`config.mk`:
```
export PLATFORM = asap7
export DESIGN_NAME = dmem_arbiter
export DESIGN_NICKNAME = d
export VERILOG_FILES = /design/src/rtl/dmem_arbiter.sv
export SDC_FILE = /design/constraint.sdc
export NUM_CORES = 1
export LEC_CHECK = 0
export BUFFER_PORTS_ARGS = -buffer_cell BUFx2_ASAP7_75t_R
export CAP_MARGIN = 15
export CORE_AREA = 1.2 1.2 15.6 15.8
export CORNER = TC
export DETAILED_ROUTE_END_ITERATION = 10
export DIE_AREA = 0 0 16.8 17
export PLACE_DENSITY = 0.76
export SYNTH_ARGS = -nofsm -noshare
export SYNTH_HDL_FRONTEND = slang
export SYNTH_SLANG_ARGS = --single-unit
```
`constraint.sdc`:
```
# times in ps, capacitances in fF
create_clock -name clk -period 285 [get_ports clk]
set_input_delay 42.75 -clock clk [delete_from_list [all_inputs] [get_ports clk]]
set_output_delay 42.75 -clock clk [all_outputs]
set_load 10 [all_outputs]
```
`src/rtl/dmem_arbiter.sv`:
```
// ============================================================================
// Module   : dmem_arbiter
// Purpose  : Two-requester (CPU / debug) arbiter for the single-ported data
//            memory. Accesses go through a three-state sequencer
//            (IDLE -> ACCESS -> RESP), and the CPU is stalled while its
//            access is pending.
// Options  : DMEM_ARB_RR_EN - round-robin on contention; debug always wins
//            if the macro is undefined.
// Revision : 1.0 - initial release
// ============================================================================
`default_nettype none
`timescale 1ns/1ps

module dmem_arbiter #(
  parameter int ADDR_W = 13,
  parameter int DATA_W = 32
) (
  input  logic              clk,
  input  logic              reset,
  input  logic              cpu_req,
  input  logic              cpu_we,
  input  logic [ADDR_W-1:0] cpu_addr,
  input  logic [DATA_W-1:0] cpu_wdata,
  output logic [DATA_W-1:0] cpu_rdata,
  output logic              cpu_ack,
  output logic              cpu_stall,
  input  logic              dbg_req,
  input  logic              dbg_we,
  input  logic [ADDR_W-1:0] dbg_addr,
  input  logic [DATA_W-1:0] dbg_wdata,
  output logic [DATA_W-1:0] dbg_rdata,
  output logic              dbg_ack,
  output logic [ADDR_W-1:0] mem_addr,
  output logic [DATA_W-1:0] mem_wdata,
  output logic              mem_read,
  output logic              mem_write,
  input  logic [DATA_W-1:0] mem_rdata,
  output logic              owner
);

  typedef enum logic [1:0] {
    IDLE   = 2'd0,
    ACCESS = 2'd1,
    RESP   = 2'd2
  } state_t;

  state_t              state_q, state_d;
  logic                we_q, we_d;
  logic [ADDR_W-1:0]   addr_q, addr_d;
  logic [DATA_W-1:0]   wdata_q, wdata_d;
  logic                owner_q, owner_d;
  logic [DATA_W-1:0]   cpu_rdata_q, cpu_rdata_d;
  logic [DATA_W-1:0]   dbg_rdata_q, dbg_rdata_d;
  logic                dbg_prio;
  logic                grant_dbg;

`ifdef DMEM_ARB_RR_EN
  // 1 = debug is favoured on the next contended grant
  logic rr_q, rr_d;

  always_ff @(posedge clk) begin
    if (reset) begin
      rr_q <= 1'b1;
    end else begin
      rr_q <= rr_d;
    end
  end

  assign dbg_prio = rr_q;
`else
  assign dbg_prio = 1'b1;
`endif

  always_comb begin
    state_d     = state_q;
    we_d        = we_q;
    addr_d      = addr_q;
    wdata_d     = wdata_q;
    owner_d     = owner_q;
    cpu_rdata_d = cpu_rdata_q;
    dbg_rdata_d = dbg_rdata_q;
    mem_addr    = '0;
    mem_wdata   = '0;
    mem_read    = 1'b0;
    mem_write   = 1'b0;
    cpu_ack     = 1'b0;
    dbg_ack     = 1'b0;
    grant_dbg   = dbg_req & (~cpu_req | dbg_prio);
`ifdef DMEM_ARB_RR_EN
    rr_d        = rr_q;
`endif

    case (state_q)
      IDLE: begin
        if (cpu_req | dbg_req) begin
          owner_d = grant_dbg;
          we_d    = grant_dbg ? dbg_we    : cpu_we;
          addr_d  = grant_dbg ? dbg_addr  : cpu_addr;
          wdata_d = grant_dbg ? dbg_wdata : cpu_wdata;
          state_d = ACCESS;
`ifdef DMEM_ARB_RR_EN
          rr_d    = ~grant_dbg;
`endif
        end
      end
      ACCESS: begin
        mem_addr  = addr_q;
        mem_wdata = wdata_q;
        mem_read  = ~we_q;
        mem_write = we_q;
        // Only the owner's read register ever changes.
        if (!we_q) begin
          if (owner_q) begin
            dbg_rdata_d = mem_rdata;
          end else begin
            cpu_rdata_d = mem_rdata;
          end
        end
        state_d = RESP;
      end
      RESP: begin
        cpu_ack = ~owner_q;
        dbg_ack = owner_q;
        state_d = IDLE;
      end
      default: begin
        state_d = IDLE;
      end
    endcase
  end

  always_ff @(posedge clk) begin
    if (reset) begin
      state_q     <= IDLE;
      we_q        <= 1'b0;
      addr_q      <= '0;
      wdata_q     <= '0;
      owner_q     <= 1'b0;
      cpu_rdata_q <= '0;
      dbg_rdata_q <= '0;
    end else begin
      state_q     <= state_d;
      we_q        <= we_d;
      addr_q      <= addr_d;
      wdata_q     <= wdata_d;
      owner_q     <= owner_d;
      cpu_rdata_q <= cpu_rdata_d;
      dbg_rdata_q <= dbg_rdata_d;
    end
  end

  assign cpu_rdata = cpu_rdata_q;
  assign dbg_rdata = dbg_rdata_q;
  assign owner     = owner_q;
  assign cpu_stall = cpu_req & ~cpu_ack;

endmodule

`default_nettype wire

```
==> results of run 1 <==
[cells in the mapped netlist, drive strengths merged]
| master | n | area share [%] |
|---|---|---|
| AND2 | 2 | 0.27 |
| AND3 | 5 | 0.52 |
| AND4 | 1 | 0.12 |
| AND5 | 32 | 4.4 |
| AO21 | 1 | 0.10 |
| AOI21 | 1 | 0.14 |
| AOI211 | 78 | 16 |
| BUF | 69 | 6.6 |
| DFFHQN | 113 | 39 |
| INV | 148 | 7.7 |
| NAND2 | 48 | 5.0 |
| NOR2 | 46 | 4.7 |
| OA211 | 79 | 11 |
| OAI21 | 1 | 0.14 |
| OR4 | 1 | 0.12 |
| OR5 | 32 | 4.4 |
[where the power goes]
part	internal (mW)	switching, mW	leakage [nW]
sequential	0.533	0.0313	25.4
clock	0.392	0.202	8.36
combinational	0.157	0.252	76.4
total	1.08	0.485	110
[registers in the layout, summed over array words and instances (netlist names)]
signal and count:
owner 1, we_q 1, wdata_q 32, cpu_rdata 32, addr_q 13, dbg_rdata 32
state_q 2
[kinds of logic (layout without fill, tap and decap cells)]
family | after synthesis | in the layout
flip-flops | 113 | 113
AND/OR/NAND/NOR | 167 | 167
AO/OA/AOI/OAI | 160 | 160
buffers and inverters | 217 | 510
[routing by layer]
layer  global-route usage (%)  share of wire (%)
M4                       6.51                 15
M3                       16.0                 45
M2                       20.2                 35
M7                          0                  0
M5                       3.34                5.1
M6                          0                  0
[worst min-delay path, delay by kind of cell]
family                 cells  cell delay, ps
AO/OA/AOI/OAI              2              32
buffers and inverters      1              15
AND/OR/NAND/NOR            1               8
[stage by stage]
stage          instances  setup WS, ps  TNS [ps]  util [%]  hold slack [ps]
2_1_floorplan        657          21.1         0         -             56.7
3_3_place_gp         958          17.3         0      50.1             58.5
3_5_place_dp         958          18.1         0      50.1             58.2
4_1_cts             1011         -28.2     -1333      55.5           0.0570
5_1_grt             1056         -39.9     -1692      57.9            0.389
6_report            1056         -28.6     -1139      57.9             2.66
[final timing paths]
| kind | start | end | slack [ps] | cells past startpoint |
|---|---|---|---|---|
| setup / recovery | state_q[1] | mem_addr[1] | -29 | 5 |
| hold / removal | dbg_wdata[13] | wdata_q[13] | 3 | 4 |
| setup reg to reg | state_q[0] | wdata_q[9] | 7 | 7 |
| hold reg to reg | cpu_rdata[17] | cpu_rdata[17] | 59 | 1 |
[layout make-up]
class | count | share of cell area (%)
multi-input combinational | 327 | 34.5
sequential | 113 | 27.8
timing repair buffer | 330 | 24.7
inverter | 148 | 5.51
clock buffer | 28 | 4.56
tap | 106 | 2.61
clock inverter | 4 | 0.271
[what timing repair did]
item | 4_1_cts | 5_1_grt
pin swaps | 2 | 4
setup buffers | 9 | 7
hold buffers | 11 | 38
resized for setup | 136 | 36
hold endpoints to repair | 9 | 28
setup endpoints to repair | 50 | 91
cloned | 1 | 4
==> results.yml, run 1 <==
drt:
  drc: 0
  drtIter0Drc: 186
  viasPerCell: 6.85
  wl_m2_um: 831
  ant_nets: 0
  wirelength_um: 2360
  vias: 7234
  wl_m4_um: 353
  route.m3.wl_um: 1050
  dr.pass1.iters: 4
  wl_per_cell_um: 2.23
critical_path:
  crit_arrival_ps: 271
  crit_chain: "NAND2x2 > BUFx6f > BUFx12f > NOR2x2 > BUFx6f"
  crit_path_frequent_cell: "BUFx6f"
  slowest_delay_ps: 70
  cp-end-kind: "output pin"
  worstSetupStartpointType: "flip-flop"
  path_class: "reg2out"
  path_buf_inv: 3
  crit_required_ps: 242
  crit_family: "buffers and inverters"
  crit_path_top_delay_cell: "DFFHQNx2"
  path_max_fanout: 8
sta:
  setup_viol: 50
  max_freq_mhz: 3190
  finalWorstSetupSlack_ps: -28.6
  rsz0062_at_grt: "yes"
  period_minus_slack_ps: 314
  tightest_slew_ps: 229
  drv_slew: 0
  skew_ps: 4.34
  finalHoldViolCount: 0
  period_share_pct: 110
  relSlewSlack_pct: 28.3
cells_and_area:
  final_cell_mix: "BUFx2, INVx1, DFFHQNx1"
  multi_input_area_sq_um: 40.9
  layout_commonest_cell: "BUFx2"
  register_area_sq_um: 33.0
  syn2layout_area_growth_pct: 39.7
  fillCellCount: 963
  num_antenna_cells: 0
  drive_gt1_share_pct: 49.1
  final_nets: 1065
  design_area_sq_um: 119
placement:
  hpwl_um: 1570
  place.gp.congestion: 0.541
  placed_area_sq_um: 103
  port_buffers: 242
pwr:
  power_mw: 1.57
  power_density_nw_per_um2: 13200
  leakagePower_nw: 110
  max-vdd-ir-drop_v: 0.00442
logic_synthesis:
  synth_compound_area_share_pct: 27.3
  synth_comb_area_leader: "compound AO/OA/AOI/OAI gates"
  synthAdderAreaFrac_pct: 0
  synth.ff_latch_count: 113
  yosysWarnings: 1
  synthCells: 657
  synth_xor_area_share_pct: 0
  ys_types: 22
  yosysSeqAreaShare_pct: 38.8
  synth_area_sq_um: 84.9
  syn_avg_cell_area_sq_um: 0.129
  synth_nets: 785
  synthSimpleGateAreaFrac_pct: 19.6
global_routing:
  grt_pass1_wl_um: 3400
  grt_max_degree: 93
  grt_pass1_vias: 6525
  grt_usage_pct: 9.28
  gr-total-overflow: 0
cts:
  clockBufferDepth: 2
  clock-root-buffer: "BUFx4"
  insertion_delay_ps: 81
  path_clk_slew_ps: 15
  cts_tree: "done"
  clkSinkCount: 113
  htreeDepth: 4
  numCtsBuffers: 17
outcome:
  outcome: "finished with violations"
  violations: "setup timing"
hold_path:
  hp-class: "in2reg"
floorplanning:
  dieArea_sq_um: 286
  num_rows: 53
  start_util_pct: 41.4
  io_pins: 243
  core_area_sq_um: 205
  dieHeight_um: 17
  die_x_um: 16.8
job:
  maxCapViolCount: 0
Note: power is estimated with default switching activity, not from simulation.
==> run 2, diff against run 1 <==
==> config.mk (replaced) <==
export PLATFORM = asap7
export DESIGN_NAME = dmem_arbiter
export DESIGN_NICKNAME = d
export VERILOG_FILES = /design/src/rtl/dmem_arbiter.sv
export SDC_FILE = /design/constraint.sdc
export NUM_CORES = 1
export LEC_CHECK = 0
export ABC_AREA = 1
export BUFFER_PORTS_ARGS = -buffer_cell BUFx2_ASAP7_75t_R
export CAP_MARGIN = 15
export CORE_AREA = 1.2 1.2 16.4 16.6
export CORNER = TC
export DETAILED_ROUTE_END_ITERATION = 10
export DIE_AREA = 0 0 17.6 17.8
export PLACE_DENSITY = 0.75
export SYNTH_ARGS = -nofsm -noshare
export SYNTH_HDL_FRONTEND = slang
export SYNTH_SLANG_ARGS = --single-unit
==> run 2 against run 1 <==
The flow still finishes with violations (setup timing). Global-route usage is essentially flat. Non-clock buffer count grew 113. Clock skew grew 0.26 ps. Critical path type unchanged. Critical endpoint is now mem_addr[2].
==> results.yml, run 2 <==
cts:
  clkSinkCount: 113
  insertion_delay_ps: 82
  numCtsBuffers: 17
  clockBufferDepth: 2
  clock-root-buffer: "BUFx4"
  cts_tree: "done"
  path_clk_slew_ps: 15
  htreeDepth: 4
floorplanning:
  io_pins: 243
  core_area_sq_um: 229
  dieHeight_um: 17.8
  start_util_pct: 41.8
  dieArea_sq_um: 313
  num_rows: 56
  die_x_um: 17.6
cells_and_area:
  multi_input_area_sq_um: 51.5
  layout_commonest_cell: "BUFx2"
  final_cell_mix: "BUFx2, AOI21x1, DFFHQNx1"
  num_antenna_cells: 0
  syn2layout_area_growth_pct: 45.4
  drive_gt1_share_pct: 47.5
  final_util_pct: 60.7
  fillCellCount: 1066
  final_nets: 1253
  register_area_sq_um: 33.0
sta:
  period_share_pct: 104
  relSlewSlack_pct: 46.4
  drv_slew: 0
  max_freq_mhz: 3370
  rsz0062_at_grt: "yes"
  finalHoldViolCount: 0
  setup_viol: 49
  hold_slack_ps: 7.58
  tightest_slew_ps: 171
  finalWorstSetupSlack_ps: -11.7
  period_minus_slack_ps: 297
  skew_ps: 4.60
outcome:
  violations: "setup timing"
  outcome: "finished with violations"
pwr:
  leakagePower_nw: 138
  power_mw: 1.66
  power_density_nw_per_um2: 12000
  max-vdd-ir-drop_v: 0.00378
critical_path:
  crit_required_ps: 242
  path_max_fanout: 17
  cp-end-kind: "output pin"
  regToRegEndpoint: "wdata_q[0]"
  crit_arrival_ps: 254
  r2r_slack_ps: 10
  worstSetupStartpointType: "flip-flop"
  worst-r2r-cell-count: 7
  reg2reg_from: "state_q[1]"
  path_class: "reg2out"
drt:
  drtIter0Drc: 160
  viasPerCell: 6.44
  top_layer_used: "M5"
  wl_m4_um: 364
  route.m3.wl_um: 1150
  wl_m2_um: 847
  wl_per_cell_um: 1.97
  dr.pass1.iters: 4
  vias: 8044
  wirelength_um: 2460
  drc: 0
  ant_nets: 0
placement:
  hpwl_um: 1610
  port_buffers: 242
  place.gp.congestion: 0.534
  post-place-ws_ps: 43.5
global_routing:
  grt_pass1_vias: 7658
  gr-total-overflow: 0
  grt_pass1_wl_um: 3790
  grt_usage_pct: 9.31
  grt_max_degree: 76
logic_synthesis:
  syn_avg_cell_area_sq_um: 0.130
  synth_top_area_cell: "DFFHQNx1"
  synth_area_sq_um: 95.5
  synthCells: 734
  post-synth-top-count-cell: "AOI21x1"
  yosys_most_used_dff: "DFFHQNx1"
  synthTopCellsByArea: "DFFHQNx1, AOI21x1, OAI21x1"
  synthTopCellsByCount: "AOI21x1, DFFHQNx1, INVx1"
  yosysSeqAreaShare_pct: 34.5
  yosysTopAreaCellShare_pct: 34.5
  yosysWarnings: 1
  ys_types: 19
  synth.ff_latch_count: 113
  synth_nets: 862
  async_reset_ff_share_pct: 0
hold_path:
  hold_start: "reset"
  hold_depth: 4
  whs_endpoint: "wdata_q[7]"
  hp-class: "in2reg"
job:
  maxCapViolCount: 0
run 2: changes by cell type in the layout (fill, tap and decap cells not counted), sizes merged, moves of 65 or more:
cell / previous run / this run
BUF: 358 / 472
OA211: 79 / 0
NAND3: 0 / 65
OAI21: 1 / 110
AOI21: 1 / 157
AOI211: 78 / 0
run 2: timing repair:
action / in CTS / in global routing
pin swaps: 20 / 13
cloned: 2 / 3
setup buffers: 11 / 5
gates resized for setup: 175 / 25
endpoints found under the setup margin: 51 / 62
hold buffers: 155 / 0
endpoints found under the hold margin: 110 / 0
run 2: stage by stage:
step | cells | TNS, ps | cell area, sq um
final | 1250 | -363 | 139
after global routing | 1250 | -801 | 139
after CTS | 1243 | -329 | 136
after detailed placement | 1043 | 0 | 113
after global placement | 1043 | 0 | 113
after floorplan | 734 | 0 | 95.5
run 2: logic make-up after synthesis:
family                 synth area share (%)
and+or+nand+nor                        20.4
AOI/OAI and AO/OA                      32.8
DFF                                    34.5
buffers and inverters                  12.3
run 2: worst max-delay path by stage:
| stage | from | cells past startpoint | end |
|---|---|---|---|
| 6_report | state_q[0] | 4 | mem_addr[2] |
| 5_1_grt | state_q[1] | 4 | mem_wdata[17] |
| 4_1_cts | state_q[1] | 4 | mem_wdata[0] |
| 3_5_place_dp | state_q[0] | 4 | mem_wdata[0] |
| 3_3_place_gp | state_q[1] | 3 | mem_wdata[13] |
| 2_1_floorplan | state_q[0] | 4 | mem_wdata[10] |
run 2: where the power goes:
part / total [mW] / internal (mW) / switching [mW]
clock network: 0.639 / 0.432 / 0.206
logic: 0.487 / 0.182 / 0.305
registers: 0.534 / 0.523 / 0.0109
total: 1.66 / 1.14 / 0.522
run 2: worst max-delay path: stages, from the launching register on:
cell and delay, ps:
DFFHQNx1 56, INVx2 24, BUFx6f 28, AND3x1 33, BUFx6f 25
run 2: cell type report:
class	count	share of cell area [%]
multi-input cells	435	37.1
repair buffers	443	28.5
flip-flops and latches	113	23.8
clock buffers	29	4.29
inverters	115	3.77
well taps	112	2.35
clock inverters	3	0.158
run 2: layer usage:
| metal | vias to the layer above | global-route usage (%) |
|---|---|---|
| M6 | 0 | 0 |
| M3 | 493 | 17.5 |
| M7 | - | 0 |
| M5 | 0 | 2.79 |
| M4 | 117 | 6.19 |
| M2 | 4245 | 19.5 |
| M1 | 3189 | - |
==> run 3, diff against run 2 <==
--- a/config.mk
+++ b/config.mk
@@ -12,7 +12,9 @@
 export CORNER = TC
 export DETAILED_ROUTE_END_ITERATION = 10
 export DIE_AREA = 0 0 17.6 17.8
-export PLACE_DENSITY = 0.75
+export HOLD_SLACK_MARGIN = 5.0
+export PLACE_DENSITY = 0.78
+export REMOVE_ABC_BUFFERS = 1
 export SYNTH_ARGS = -nofsm -noshare
 export SYNTH_HDL_FRONTEND = slang
 export SYNTH_SLANG_ARGS = --single-unit
==> constraint.sdc (replaced) <==
# times in ps, capacitances in fF
create_clock -name clk -period 260 [get_ports clk]
set_input_delay 39 -clock clk [delete_from_list [all_inputs] [get_ports clk]]
set_output_delay 39 -clock clk [all_outputs]
set_load 10 [all_outputs]
==> run 3 against run 2 <==
The run still ends with setup timing unresolved. Via count grew 6.0%. Total power grew 14%. Flip-flop and latch count is the same. Hold slack gained 0.92 ps. Combinational power grew 19%. Sequential power grew 9.4%.
==> results.yml, run 3 (synthesis gave the netlist of run 2 again) <==
job:
  maxCapViolCount: 0
global_routing:
  grt_pass1_vias: 8022
  grt_usage_pct: 10.2
  grt_pass1_wl_um: 4100
  grt_max_degree: 66
  gr-total-overflow: 0
drt:
  dr.pass1.iters: 4
  wl_per_cell_um: 2.10
  drtIter0Drc: 174
  vias: 8530
  ant_nets: 0
  wirelength_um: 2780
  drc: 0
  viasPerCell: 6.42
sta:
  drv_slew: 0
  max_freq_mhz: 3350
  period_share_pct: 115
  skew_ps: 4.38
  tightest_slew_ps: 263
  relSlewSlack_pct: 17.7
  finalHoldViolCount: 0
  rsz0062_at_grt: "yes"
  setup_viol: 50
  finalWorstSetupSlack_ps: -38.4
  period_minus_slack_ps: 298
pwr:
  power_mw: 1.89
  leakagePower_nw: 147
  power_density_nw_per_um2: 12900
  max-vdd-ir-drop_v: 0.00628
cts:
  path_clk_slew_ps: 14
  clockBufferDepth: 2
  clkSinkCount: 113
  insertion_delay_ps: 83
  cts_tree: "done"
  htreeDepth: 4
  clock-root-buffer: "BUFx4"
  numCtsBuffers: 17
placement:
  port_buffers: 242
  placed_cells_incl_taps: 1051
  placed_area_sq_um: 114
  hpwl_um: 1690
  place.gp.congestion: 0.530
outcome:
  outcome: "finished with violations"
  violations: "setup timing"
cells_and_area:
  register_area_sq_um: 33.0
  fillCellCount: 997
  num_antenna_cells: 0
  design_area_sq_um: 146
  final_nets: 1331
  final_util_pct: 64.1
  layoutNonFillerInstCount: 1328
  layout_commonest_cell: "BUFx2"
  syn2layout_area_growth_pct: 53.4
  drive_gt1_share_pct: 51.2
  final_cell_mix: "BUFx2, AOI21x1, DFFHQNx1"
  multi_input_area_sq_um: 52.2
critical_path:
  path_class: "reg2out"
  crit_arrival_ps: 259
  worstSetupStartpointType: "flip-flop"
  path_max_fanout: 16
  cp-end-kind: "output pin"
  crit_required_ps: 221
hold_path:
  hp-class: "in2reg"
floorplanning:
  core_area_sq_um: 229
  io_pins: 243
  die_x_um: 17.6
  dieArea_sq_um: 313
  dieHeight_um: 17.8
  num_rows: 56
  start_util_pct: 41.8
## run 3: final cells by class
type	count	share of cell area, %
Clock buffer	26	4.01
Clock inverter	6	0.368
Inverter	115	3.55
Multi-Input combinational cell	435	35.7
Sequential cell	113	22.5
Tap cell	112	2.23
Timing Repair Buffer	521	31.7
## run 3: power breakdown
| group | total, mW | internal (mW) | switching (mW) | leakage, nW |
|---|---|---|---|---|
| Sequential | 0.584 | 0.573 | 0.0115 | 25.4 |
| Clock | 0.731 | 0.486 | 0.244 | 9.56 |
| Combinational | 0.578 | 0.227 | 0.350 | 112 |
## run 3: layer usage
layer	part of all wire (%)	wire (um)	global-route usage [%]	vias up
M6	0	0	0	0
M3	49	1350	20.1	569
M7	0	0	0	-
M2	34	955	21.4	4524
M1	-	-	-	3345
M4	14	402	6.37	90
M5	2.5	70	2.13	2
## run 3: path summary, 6_finish.rpt
kind	start	slack [ps]	endpoint	cells past startpoint
setup / recovery	state_q[0]	-38	mem_addr[11]	4
hold / removal	mem_rdata[11]	9	cpu_rdata[11]	4
setup reg to reg	state_q[1]	6	cpu_rdata[2]	8
hold reg to reg	cpu_rdata[27]	63	cpu_rdata[27]	3
## run 3: per-stage QoR
step	setup WS [ps]	hold WS (ps)	setup TNS, ps
2_1_floorplan	-639	33.7	-61941
3_3_place_gp	24.9	62.8	0
3_5_place_dp	24.1	63.2	0
4_1_cts	-35.5	5.09	-1551
5_1_grt	-46.4	5.53	-2029
6_report	-38.4	8.50	-1551
## run 3: timing repair
item / CTS / global route
setup buffers: 4 / 7
hold endpoints to repair: 110 / 19
setup endpoints to repair: 51 / 54
pin swaps: 10 / 11
gates resized for setup: 154 / 44
hold buffers: 211 / 19
cloned: 0 / 4
## run 3: worst max-delay path, stage by stage (launching register included)
cell      delay (ps)
DFFHQNx1          60
INVx3             23
BUFx12f           23
AND3x1            33
BUFx6f            25
